### src/rtl/lcd_status_reader_if.sv
// Bus bundle for the HD44780 status reader: request handshake, LCD pins and results.
interface lcd_status_reader_if;
  logic       start;
  logic       wait_ready;
  logic [7:0] lcd_db_in;
  logic       lcd_rs;
  logic       lcd_rw;
  logic       lcd_e;
  logic       active;
  logic       done;
  logic       ready;
  logic [6:0] addr;
  logic       timeout;

  // Requester side: issues reads and drives the pad read-back value.
  modport master (
    output start, wait_ready, lcd_db_in,
    input  lcd_rs, lcd_rw, lcd_e, active, done, ready, addr, timeout
  );

  // Reader side: owns the LCD strobes and reports busy flag / address counter.
  modport slave (
    input  start, wait_ready, lcd_db_in,
    output lcd_rs, lcd_rw, lcd_e, active, done, ready, addr, timeout
  );
endinterface

### src/rtl/lcd_status_reader.sv
// HD44780 status read engine: fetches busy flag and address counter with
// RS=0/RW=1 read cycles, either once or polling until the LCD is not busy.
module lcd_status_reader #(
  parameter int SETUP_CYC = 2,
  parameter int EHIGH_CYC = 12,
  parameter int EHOLD_CYC = 2,
  parameter int GAP_CYC   = 25,
  parameter int MAX_READS = 200
) (
  input logic              clk,
  input logic              rst,
  lcd_status_reader_if.slave bus
);

  localparam int MAX_AB  = (SETUP_CYC > EHIGH_CYC) ? SETUP_CYC : EHIGH_CYC;
  localparam int MAX_CD  = (EHOLD_CYC > GAP_CYC) ? EHOLD_CYC : GAP_CYC;
  localparam int MAX_ABC = (MAX_AB > MAX_CD) ? MAX_AB : MAX_CD;
  localparam int MAX_ALL = (MAX_ABC > MAX_READS) ? MAX_ABC : MAX_READS;
  localparam int CW_RAW  = $clog2(MAX_ALL) + 1;
  localparam int CW      = (CW_RAW < 5) ? 5 : CW_RAW;

  localparam logic [2:0] ST_IDLE  = 3'd0;
  localparam logic [2:0] ST_SETUP = 3'd1;
  localparam logic [2:0] ST_EHIGH = 3'd2;
  localparam logic [2:0] ST_EHOLD = 3'd3;
  localparam logic [2:0] ST_GAP   = 3'd4;
  localparam logic [2:0] ST_DONE  = 3'd5;

  logic [2:0]    state;
  logic [2:0]    state_nxt;
  logic [CW-1:0] cnt;
  logic          phase_last;
  logic          sample_now;
  logic          gap_end;
  logic          retry;
  logic          mode;
  logic          busy_s;
  logic [7:0]    read_cnt;

  // Flags the final cycle of whichever timed phase the FSM is in.
  always_comb begin
    phase_last = 1'b0;
    case (state)
      ST_SETUP: phase_last = (cnt == CW'(SETUP_CYC - 1));
      ST_EHIGH: phase_last = (cnt == CW'(EHIGH_CYC - 1));
      ST_EHOLD: phase_last = (cnt == CW'(EHOLD_CYC - 1));
      ST_GAP:   phase_last = (cnt == CW'(GAP_CYC - 1));
      default:  phase_last = 1'b0;
    endcase
  end

  assign sample_now = (state == ST_EHIGH) && phase_last;
  assign gap_end    = (state == ST_GAP) && phase_last;
  assign retry      = mode && busy_s && (read_cnt < 8'(MAX_READS));

  // Next-state selection; a poll loops back to SETUP while busy and under the read limit.
  always_comb begin
    state_nxt = state;
    case (state)
      ST_IDLE:  if (bus.start) state_nxt = ST_SETUP;
      ST_SETUP: if (phase_last) state_nxt = ST_EHIGH;
      ST_EHIGH: if (phase_last) state_nxt = ST_EHOLD;
      ST_EHOLD: if (phase_last) state_nxt = ST_GAP;
      ST_GAP:   if (phase_last) state_nxt = retry ? ST_SETUP : ST_DONE;
      ST_DONE:  state_nxt = ST_IDLE;
      default:  state_nxt = ST_IDLE;
    endcase
  end

  // State register and per-phase cycle counter, restarted on every phase change.
  always_ff @(posedge clk or posedge rst) begin
    if (rst) begin
      state <= ST_IDLE;
      cnt   <= '0;
    end else begin
      state <= state_nxt;
      if (state_nxt != state || state == ST_IDLE || state == ST_DONE)
        cnt <= '0;
      else
        cnt <= cnt + CW'(1);
    end
  end

  // Request latching, data capture on the last E-high cycle, and result flags.
  always_ff @(posedge clk or posedge rst) begin
    if (rst) begin
      mode        <= 1'b0;
      busy_s      <= 1'b0;
      read_cnt    <= 8'd0;
      bus.addr    <= 7'd0;
      bus.ready   <= 1'b0;
      bus.timeout <= 1'b0;
    end else begin
      if (state == ST_IDLE && bus.start) begin
        mode        <= bus.wait_ready;
        bus.timeout <= 1'b0;
        read_cnt    <= 8'd0;
      end
      if (sample_now) begin
        bus.addr <= bus.lcd_db_in[6:0];
        busy_s   <= bus.lcd_db_in[7];
        if (read_cnt != 8'hFF)
          read_cnt <= read_cnt + 8'd1;
      end
      if (gap_end && !retry) begin
        bus.ready <= ~busy_s;
        if (mode && busy_s)
          bus.timeout <= 1'b1;
      end
    end
  end

  // Registered LCD strobes and status outputs, decoded from the upcoming state.
  always_ff @(posedge clk or posedge rst) begin
    if (rst) begin
      bus.lcd_rs <= 1'b0;
      bus.lcd_rw <= 1'b0;
      bus.lcd_e  <= 1'b0;
      bus.active <= 1'b0;
      bus.done   <= 1'b0;
    end else begin
      bus.lcd_rs <= 1'b0;
      bus.lcd_rw <= state_nxt inside {ST_SETUP, ST_EHIGH, ST_EHOLD, ST_GAP};
      bus.active <= state_nxt inside {ST_SETUP, ST_EHIGH, ST_EHOLD, ST_GAP};
      bus.lcd_e  <= (state_nxt == ST_EHIGH);
      bus.done   <= (state_nxt == ST_DONE);
    end
  end

endmodule

### src/flat_wrapper.sv
// flat-port wrapper written by rule: the top's interface ports become plain ports
module lcd_status_reader_flat 
#(
  parameter int SETUP_CYC = 2,
  parameter int EHIGH_CYC = 12,
  parameter int EHOLD_CYC = 2,
  parameter int GAP_CYC   = 25,
  parameter int MAX_READS = 200
)
  (clk, rst, bus_start, bus_wait_ready, bus_lcd_db_in, bus_lcd_rs, bus_lcd_rw, bus_lcd_e, bus_active, bus_done, bus_ready, bus_addr, bus_timeout);
  lcd_status_reader_if bus_i ();
  input logic clk;
  input logic rst;
  input wire logic [$bits(bus_i.start)-1:0] bus_start;
  input wire logic [$bits(bus_i.wait_ready)-1:0] bus_wait_ready;
  input wire logic [$bits(bus_i.lcd_db_in)-1:0] bus_lcd_db_in;
  output wire logic [$bits(bus_i.lcd_rs)-1:0] bus_lcd_rs;
  output wire logic [$bits(bus_i.lcd_rw)-1:0] bus_lcd_rw;
  output wire logic [$bits(bus_i.lcd_e)-1:0] bus_lcd_e;
  output wire logic [$bits(bus_i.active)-1:0] bus_active;
  output wire logic [$bits(bus_i.done)-1:0] bus_done;
  output wire logic [$bits(bus_i.ready)-1:0] bus_ready;
  output wire logic [$bits(bus_i.addr)-1:0] bus_addr;
  output wire logic [$bits(bus_i.timeout)-1:0] bus_timeout;
  assign bus_i.start = bus_start;
  assign bus_i.wait_ready = bus_wait_ready;
  assign bus_i.lcd_db_in = bus_lcd_db_in;
  assign bus_lcd_rs = bus_i.lcd_rs;
  assign bus_lcd_rw = bus_i.lcd_rw;
  assign bus_lcd_e = bus_i.lcd_e;
  assign bus_active = bus_i.active;
  assign bus_done = bus_i.done;
  assign bus_ready = bus_i.ready;
  assign bus_addr = bus_i.addr;
  assign bus_timeout = bus_i.timeout;
  lcd_status_reader #(.SETUP_CYC(SETUP_CYC), .EHIGH_CYC(EHIGH_CYC), .EHOLD_CYC(EHOLD_CYC), .GAP_CYC(GAP_CYC), .MAX_READS(MAX_READS)) u_core (.clk(clk), .rst(rst), .bus(bus_i));
endmodule
### config.mk
export PLATFORM = ihp-sg13g2
export DESIGN_NAME = lcd_status_reader_flat
export DESIGN_NICKNAME = d
export VERILOG_FILES = /design/src/rtl/lcd_status_reader_if.sv /design/src/rtl/lcd_status_reader.sv /design/src/flat_wrapper.sv
export SDC_FILE = /design/constraint.sdc
export NUM_CORES = 1
export LEC_CHECK = 0
export BUFFER_PORTS_ARGS = -buffer_cell sg13g2_buf_2
export CAP_MARGIN = 5
export CORE_MARGIN = 25
export CORE_UTILIZATION = 50
export CTS_CLUSTER_DIAMETER = 150
export DETAILED_ROUTE_END_ITERATION = 10
export PLACE_DENSITY = 0.79
export SLEW_MARGIN = 20
export SYNTH_ARGS = -nofsm -noshare
export SYNTH_HDL_FRONTEND = slang
export SYNTH_SLANG_ARGS = --single-unit
### constraint.sdc
create_clock -name clk -period 1.6 [get_ports clk]
set_clock_uncertainty 0.15 [all_clocks]
set_input_delay 0.32 -clock clk [delete_from_list [all_inputs] [get_ports clk]]
set_output_delay 0.32 -clock clk [all_outputs]
set_load 0.02 [all_outputs]
==> results of run 1 <==
kinds of logic after synthesis:
group / Yosys count / share of synthesized area [%]
XOR/XNOR: 9 / 4.304
buffers and inverters: 16 / 3.407
AND/OR/NAND/NOR: 80 / 24.81
AO/OA/AOI/OAI: 21 / 6.991
multiplexers: 9 / 5.380
other: 1 / 0.2391
flip-flops: 34 / 54.87
worst max-delay path: stages, from the launching register on:
cell and delay, ps:
dfrbpq_1 260, nor2_1 110, buf_1 110, nand2_1 110, nand4_1 280, and4_1 200
a221oi_1 140
cells in the final DEF, fill, tap and decap left out, types with 2 or more instances in the layout:
cell | Yosys | final
nor2_1 | 19 | 19
xor2_1 | 5 | 5
and3_1 | 4 | 4
a21o_1 | 2 | 2
buf_4 | 0 | 9
nand2b_1 | 7 | 7
nand4_1 | 4 | 4
or2_1 | 4 | 4
nor2b_1 | 2 | 2
nor3_1 | 5 | 5
mux2_1 | 9 | 9
a21oi_1 | 10 | 10
xnor2_1 | 4 | 4
dfrbpq_1 | 34 | 34
buf_1 | 3 | 16
or4_1 | 3 | 3
nand2_1 | 9 | 9
and2_1 | 5 | 5
nand3_1 | 10 | 10
inv_1 | 10 | 16
a22oi_1 | 2 | 2
and4_1 | 2 | 2
buf_2 | 3 | 26
o21ai_1 | 5 | 5
power by group through the flow:
stage               sequential [µW]  clock [µW]  combinational (µW)
floorplan                      1420           0                 331
CTS                            1410         435                 489
global placement               1420           0                 462
finish                         1410         422                 500
global route                   1420         479                 557
detailed placement             1420           0                 482
final timing paths:
check	end	slack, ps	cells after the start
max	u_core.read_cnt[5]	100	6
min	u_core.busy_s	140	2
max reg2reg	u_core.read_cnt[5]	100	6
min reg2reg	u_core.bus.timeout	150	2
max in group asynchronous	u_core.bus.done	770	3
min in group asynchronous	u_core.cnt[3]	410	3
registers in the layout (all words and copies together) (netlist names):
name                count
u_core.cnt              9
u_core.read_cnt         8
u_core.bus.addr         7
u_core.state            3
u_core.bus.done         1
u_core.bus.lcd_e        1
u_core.bus.lcd_rw       1
u_core.bus.ready        1
u_core.bus.timeout      1
u_core.busy_s           1
u_core.mode             1
metal layers:
metal | up-vias | part of all wire [%] | wire length [µm]
Metal1 | 707 | - | -
Metal2 | 613 | 50 | 2697
Metal3 | 54 | 45 | 2407
Metal4 | 0 | 5.1 | 275
Metal5 | - | 0 | 0
layout make-up:
class	count	area, µm²	area share (%)
Clock buffer	9	130.6	3.731
Clock inverter	6	32.66	0.9326
Inverter	10	54.43	1.554
Multi-Input combinational cell	119	1259	35.96
Sequential cell	34	1666	47.56
Tie cell	1	7.258	0.2073
Timing Repair Buffer	42	352.0	10.05
through the flow:
step | instances | hold slack [ps]
global route | 221 | 110.2
detailed placement | 203 | 144.3
floorplan | 170 | 129.1
CTS | 218 | 127.9
finish | 221 | 136.2
global placement | 203 | 128.8
==> impl_metrics.csv, run 1 <==
group,metric,value,unit
timing,drv_fanout,0,
worst_setup_path,critical_path_class,"reg -> reg",
grt,metal3_usage,7.423,%
worst_setup_path,cp.arrival,1430,ps
status,run_status,"finished clean",
drt,drt_iter0_markers,124,
timing,setup_viol,0,
synthesis,yosysTopAreaCellShare,54.87,%
timing,hold_violations,0,
power_and_ir_drop,power.total,2331,µW
job,maxCapViolCount,0,
timing,finalCritPeriodShare,93.57,%
final_layout,stdcell_area,3502,µm²
synthesis,yosysSeqAreaShare,54.87,%
power_and_ir_drop,leakagePower,0.1646,µW
timing,max_freq,667.9,MHz
hold_path,hold_class,"in -> reg",
drt,drc,0,
worst_setup_path,r2r-start,"u_core.state[0]",
final_layout,fillers,303,
floorplanning,die_w,127.9,µm
cts,cts.clk_slew.worst_paths,40,ps
synthesis,synth_top_cells_by_count,"34 x dfrbpq_1, 19 x nor2_1, 10 x a21oi_1, 10 x inv_1, 10 x nand3_1",
power_and_ir_drop,internal_power,1765,µW
synthesis,ys_seq_elements,34,
cts,clock_latency,220,ps
final_layout,area_growth,15.36,%
cts,cts_buffers,9,
power_and_ir_drop,sw_frac_of_total,24.25,%
drt,first_pass_iters,4,
synthesis,ys_top_cells_by_area,"dfrbpq_1 55%, mux2_1 5.4%, nor2_1 4.5%",
timing,fin_ws,102.8,ps
power_and_ir_drop,switching_power,565.2,µW
grt,grt_max_degree,9,
grt,antenna_found_initial,0,
synthesis,ys_warn_count,1,
synthesis,syn_inst,170,
grt,grt_pass1_wl,8438,µm
power_and_ir_drop,p_clk_share,18.1,%
cts,cts_sinks,34,
worst_setup_path,cp.required,1530,ps
floorplanning,tap_cells,0,
final_layout,finalNetCount,229,
floorplanning,core.rowCount,20,
synthesis,synth_top_area_cell,"dfrbpq_1",
final_layout,utilization,59.94,%
grt,grt_pass1_vias,1327,
placed_design,port_buffers,24,
final_layout,num_antenna_cells,0,
synthesis,synth_area,3035,µm²
floorplanning,die_h,127.9,µm
floorplanning,initial_utilization,51.96,%
floorplanning,core_area,5842,µm²
grt,top_usage_layer,"Metal2",
timing,min_period,1497,ps
floorplanning,die-area,16360,µm²
grt,grt_use_total,4.803,%
power_and_ir_drop,pwr-share-seq,60.4,%
grt,grt_remaining_overflow,0,
floorplanning,io_pins,26,
grt,use_metal2,12.37,%
timing,slew_viol_final,0,
synthesis,synth_most_common_cell,"dfrbpq_1",
placed_design,place.gp.congestion,0.5505,
timing,relSlewSlack,88.66,%
power_and_ir_drop,max-vdd-ir-drop,0.005544,V
cts,cts_tree,"built",
placed_design,placed_area,3317,µm²
worst_setup_path,crit_start,"u_core.state[0]",
drt,wire_per_inst,24.35,µm
synthesis,ys_types,32,
power_and_ir_drop,p_comb_share,21.5,%
cts,cts_buffer_depth,2,
power_and_ir_drop,power_density,665.6,nW/µm²
timing,setup_tns,0,ps
placed_design,place_ws,119.7,ps
drt,vias_per_cell,6.217,
timing,tightest_slew,284.4,ps
synthesis,synth_nets,182,
hold_path,hold_start,"bus_lcd_db_in[7]",
grt,metal4_usage,0,%
worst_setup_path,cp-start-kind,"register",
drt,via_count,1374,
worst_setup_path,cp-end-kind,"register",
drt,routed_wl,5381,µm
placed_design,dp_hpwl,4133,µm
worst_setup_path,crit_fanout,8,
cts,cts_setup_buffers,0,
synthesis,synth_ff_type,"dfrbpq_1",
drt,postRouteAntennaNets,0,
cts,hold_buffers,0,
cts,clockRootBuffer,"buf_4",
final_layout,drive_gt1_share,17.65,%
cts,cts_resized,0,
synthesis,syn-mean-instance-area,17.86,µm²
cts,h-tree-depth,3,
No activity file was read; power rests on OpenSTA's default activity.
==> run 2, diff against run 1 <==
- ABC_AREA: default -> 1
- SETUP_SLACK_MARGIN: default -> 0.5
==> impl_metrics.csv, run 2 <==
group,metric,value,unit
timing,max_freq,699.8,MHz
synthesis,synth_top_cells_by_count,"34 x dfrbpq_1, 24 x inv_1, 20 x nand2_1",
synthesis,synth_area,3030,µm²
synthesis,synth_comb_area_leader,"simple AND/OR/NAND/NOR gates",
final_layout,layout_commonest_cell,"buf_2",
cts,clock_latency,220,ps
timing,relSlewSlack,90.51,%
final_layout,final_cell_mix,"28 x buf_2, 26 x dfrbpq_1, 25 x inv_1",
timing,setup_viol,0,
synthesis,synthSimpleGateAreaFrac,21.26,%
drt,via_count,1343,
placed_design,dp_hpwl,3673,µm
timing,rsz0062_at_grt,"yes",
placed_design,place_ws,179.4,ps
final_layout,top_register,"u_core.cnt",
synthesis,synth_top_area_cell,"dfrbpq_1",
status,run_status,"finished clean",
power_and_ir_drop,leakagePower,0.1548,µW
worst_setup_path,cp.arrival,1380,ps
synthesis,synth_nets,191,
synthesis,syn_inst,179,
final_layout,finalNetCount,247,
cts,cts_tree,"built",
final_layout,utilization,64.91,%
synthesis,yosysTopAreaCellShare,54.97,%
final_layout,largest_reg_flops,9,
synthesis,ys_warn_count,1,
job,maxCapViolCount,0,
worst_setup_path,cp-end-kind,"register",
worst_setup_path,cp-start-kind,"register",
placed_design,place.gp.congestion,0.5221,
grt,grt_max_degree,9,
cts,cts.clk_slew.worst_paths,40,ps
synthesis,synth_most_common_cell,"dfrbpq_1",
timing,fin_ws,171.0,ps
timing,tightest_slew,238.0,ps
drt,drc,0,
power_and_ir_drop,power.total,2581,µW
synthesis,muxShareOfSynthArea,5.389,%
power_and_ir_drop,power_density,680.6,nW/µm²
grt,grt_remaining_overflow,0,
cts,clockRootBuffer,"buf_4",
drt,wire_per_inst,22.50,µm
final_layout,num_antenna_cells,0,
drt,vias_per_cell,5.619,
timing,finalCritPeriodShare,89.31,%
floorplanning,die_h,127.8,µm
worst_setup_path,critical_path_class,"reg -> reg",
timing,drv_fanout,0,
cts,cts_sinks,34,
grt,grt_pass1_wl,8222,µm
cts,hold_buffers,0,
worst_setup_path,cp.required,1550,ps
cts,cts_buffer_depth,2,
grt,grt_use_total,4.651,%
grt,grt_pass1_vias,1399,
floorplanning,io_pins,26,
final_layout,drive_gt1_share,41.00,%
hold_path,hold_class,"in -> reg",
synthesis,synth_ff_type,"dfrbpq_1",
floorplanning,die_w,127.8,µm
final_layout,largest_registers,"u_core.cnt (9), u_core.read_cnt (8), u_core.bus.addr (7)",
synthesis,yosysSeqAreaShare,54.97,%
floorplanning,core.rowCount,20,
floorplanning,initial_utilization,51.86,%
drt,postRouteAntennaNets,0,
floorplanning,tap_cells,0,
synthesis,ys_types,25,
final_layout,area_growth,25.15,%
final_layout,instances_no_fill,239,
floorplanning,die-area,16340,µm²
drt,routed_wl,5378,µm
synthesis,synth_compound_gate_area_share,6.945,%
drt,drt_iter0_markers,96,
timing,setup_tns,0,ps
synthesis,ys_top_cells_by_area,"dfrbpq_1 55%, mux2_1 5.4%, nand2_1 4.8%",
placed_design,dp.cells,208,
final_layout,fillers,280,
synthesis,syn-mean-instance-area,16.93,µm²
power_and_ir_drop,max-vdd-ir-drop,0.004892,V
worst_setup_path,crit_fanout,6,
floorplanning,core_area,5842,µm²
synthesis,synth-xor-area-share,4.790,%
synthesis,ys_seq_elements,34,
timing,hold_violations,0,
cts,h-tree-depth,3,
placed_design,port_buffers,24,
timing,min_period,1429,ps
drt,first_pass_iters,4,
timing,slew_viol_final,0,
grt,antenna_found_initial,0,
cts,cts_buffers,9,
run 2: changes by cell type after synthesis, moves of 5 or more:
cell     before  now
o21ai_1       5   16
nand2_1       9   20
inv_1        10   24
nor3_1        5   10
and2_1        5    0
nor2_1       19   10
run 2: metrics by stage:
stage               area [µm²]  hold slack (ps)
global placement          3315            134.2
global route              3792            117.4
floorplan                 3070            120.6
CTS                       3678            131.8
detailed placement        3315            147.6
finish                    3792            141.6
run 2: cell type report:
| cell class | count | area (µm²) | area share, % |
|---|---|---|---|
| Clock buffer | 9 | 130.6 | 3.445 |
| Clock inverter | 6 | 32.66 | 0.8612 |
| Inverter | 27 | 172.4 | 4.545 |
| Multi-Input combinational cell | 113 | 1290 | 34.02 |
| Sequential cell | 34 | 1680 | 44.31 |
| Tie cell | 1 | 7.258 | 0.1914 |
| Timing Repair Buffer | 49 | 479.0 | 12.63 |
run 2: logic make-up after synthesis:
family                 count (synthesis)
flip-flops                            34
AO/OA/AOI/OAI                         23
other                                  1
XOR/XNOR                              10
multiplexers                           9
AND/OR/NAND/NOR                       71
buffers and inverters                 31
run 2: repair_timing:
item,CTS,global route
setup buffers,10,6
pin swaps,14,15
setup endpoints to repair,32,33
resized for setup,28,17
run 2: worst paths after layout:
| path | start | endpoint | slack, ps | cells past startpoint |
|---|---|---|---|---|
| worst max register to register | u_core.state[0] | u_core.bus.lcd_rw | 170 | 12 |
| worst min register to register | u_core.bus.timeout | u_core.bus.timeout | 160 | 2 |
| max in group asynchronous | rst | u_core.read_cnt[3] | 790 | 3 |
| worst min-delay path | bus_wait_ready | u_core.mode | 140 | 2 |
| worst max-delay path | u_core.state[0] | u_core.bus.lcd_rw | 170 | 12 |
| min in group asynchronous | rst | u_core.cnt[2] | 210 | 2 |
run 2: power breakdown:
part	switching, µW	internal [µW]
clock network	199	217
logic	441	352
registers	63.5	1310
total	703	1880
run 2: metal layers:
metal / share of wire [%] / wire (µm) / track usage [%]
Metal5: 0 / 0 / 0
Metal4: 5.5 / 294 / 0.3765
Metal3: 48 / 2569 / 7.534
Metal2: 47 / 2514 / 11.15
run 2: worst max-delay path, cell delays in order (launching register included):
cell	delay, ps
dfrbpq_2	220
o21ai_1	110
nand3_1	120
nand2_2	70
nand2_2	100
buf_1	120
buf_8	80
inv_4	30
nand2b_1	70
a21oi_2	90
nand2_2	70
nand2_2	40
nand2_1	40
==> run 3, diff against run 2 <==
- REMOVE_ABC_BUFFERS: default -> 1
==> impl_metrics.csv, run 3 (same netlist as run 2, synthesis figures left out) <==
group,metric,value,unit
status,run_status,"finished clean",
final_layout,largest_reg_flops,9,
timing,hold_violations,0,
worst_setup_path,cp-start-kind,"register",
final_layout,layout_commonest_cell,"buf_2",
worst_setup_path,crit_fanout,7,
power_and_ir_drop,power.total,2661,µW
floorplanning,core_area,5842,µm²
placed_design,place.gp.congestion,0.5387,
cts,cts.clk_slew.worst_paths,40,ps
cts,hold_buffers,0,
floorplanning,core.rowCount,20,
cts,cts_tree,"built",
timing,setup_viol,0,
placed_design,dp_hpwl,3670,µm
timing,rsz0062_at_grt,"yes",
timing,drv_fanout,0,
final_layout,final_cell_mix,"35 x buf_2, 27 x buf_1, 23 x dfrbpq_1, 22 x inv_1, 19 x nand2_2",
timing,slew_viol_final,0,
floorplanning,io_pins,26,
worst_setup_path,critical_path_class,"reg -> reg",
timing,min_period,1401,ps
power_and_ir_drop,p_clk_share,15.7,%
cts,cts_buffers,9,
timing,finalCritPeriodShare,87.55,%
drt,postRouteAntennaNets,0,
final_layout,top_register,"u_core.cnt",
cts,clock_latency,220,ps
drt,drc,0,
final_layout,num_antenna_cells,0,
floorplanning,initial_utilization,51.86,%
drt,drt_iter0_markers,133,
grt,grt_max_degree,9,
power_and_ir_drop,max-vdd-ir-drop,0.007304,V
timing,tightest_slew,233.2,ps
floorplanning,tap_cells,0,
timing,max_freq,713.9,MHz
worst_setup_path,cp.arrival,1350,ps
power_and_ir_drop,leakagePower,0.1481,µW
cts,cts_sinks,34,
drt,wire_per_inst,23.68,µm
hold_path,hold_class,"in -> reg",
cts,cts_buffer_depth,2,
drt,first_pass_iters,4,
final_layout,finalNetCount,265,
power_and_ir_drop,p_comb_share,32.8,%
final_layout,drive_gt1_share,45.14,%
drt,vias_per_cell,5.833,
power_and_ir_drop,switching_power,749.9,µW
floorplanning,die-area,16340,µm²
job,maxCapViolCount,0,
drt,routed_wl,6086,µm
floorplanning,die_h,127.8,µm
worst_setup_path,cp.required,1550,ps
final_layout,area_growth,30.54,%
timing,relSlewSlack,90.70,%
power_and_ir_drop,pwr-share-seq,51.5,%
floorplanning,die_w,127.8,µm
drt,via_count,1499,
cts,h-tree-depth,3,
power_and_ir_drop,sw_frac_of_total,28.19,%
worst_setup_path,cp-end-kind,"register",
final_layout,largest_registers,"u_core.cnt (9), u_core.read_cnt (8), u_core.bus.addr (7)",
grt,grt_remaining_overflow,0,
cts,clockRootBuffer,"buf_4",
placed_design,port_buffers,24,
grt,antenna_found_initial,0,
grt,grt_use_total,4.727,%
timing,setup_tns,0,ps
power_and_ir_drop,internal_power,1911,µW
power_and_ir_drop,power_density,672.7,nW/µm²
grt,grt_pass1_wl,8424,µm
grt,grt_pass1_vias,1442,
run 3: worst paths after layout:
path / cells after the start / from / slack, ps / to
worst min register to register: 1 / u_core.cnt[0] / 140 / u_core.cnt[0]
worst max register to register: 12 / u_core.cnt[3] / 200 / u_core.cnt[3]
worst max-delay path: 12 / u_core.cnt[3] / 200 / u_core.cnt[3]
worst min-delay path: 2 / bus_wait_ready / 140 / u_core.mode
min in group asynchronous: 3 / rst / 270 / u_core.state[1]
max in group asynchronous: 4 / rst / 730 / u_core.cnt[8]
run 3: power by group through the flow:
stage | clock network (µW) | registers (µW) | logic, µW
after floorplan | 0 | 1390 | 312
after global placement | 0 | 1370 | 494
after detailed placement | 0 | 1370 | 497
after CTS | 427 | 1370 | 684
after global routing | 460 | 1380 | 939
final | 419 | 1370 | 872
run 3: critical path, stage by stage (launching register included):
cell	delay [ps]
dfrbpq_2	210
inv_1	40
a21oi_1	100
nor2_2	60
nand2_2	40
nand2_2	60
buf_1	80
nand3_1	60
nand2_2	90
nor3_2	140
nor2b_2	80
buf_8	100
nor3_2	80
run 3: metal layers:
| metal | GRT usage (%) | wire, µm | vias up |
|---|---|---|---|
| Metal2 | 11.35 | 3006 | 689 |
| Metal5 | 0 | 0 | - |
| Metal1 | - | - | 759 |
| Metal3 | 7.933 | 2769 | 51 |
| Metal4 | 0 | 310 | 0 |
run 3: repair_timing:
| action | 4_1_cts | 5_1_grt |
|---|---|---|
| gates cloned | 0 | 0 |
| gates resized for setup | 43 | 27 |
| endpoints found under the setup margin | 33 | 34 |
| setup buffers | 21 | 11 |
| pin swaps | 15 | 20 |
run 3: final cells by class:
cell class | count | area, µm²
fillers | 256 | 1887
multi-input cells | 113 | 1312
inverters | 27 | 174.2
clock inverters | 6 | 32.66
tie cells | 1 | 7.258
clock buffers | 9 | 130.6
flip-flops and latches | 34 | 1686
repair buffers | 67 | 613.3
run 3: metrics by stage:
stage                     std cells  setup slack [ps]  util [%]  cell area [µm²]  hold slack [ps]
after global routing            257             130.9     67.70             3955            125.7
after CTS                       246             306.0     64.75             3783            133.0
after floorplan                 175             35.10         -             2992            115.9
after detailed placement        210             127.2     56.43             3297            139.0
after global placement          210             117.6     56.43             3297            129.8
final                           257             199.2     67.70             3955            143.6
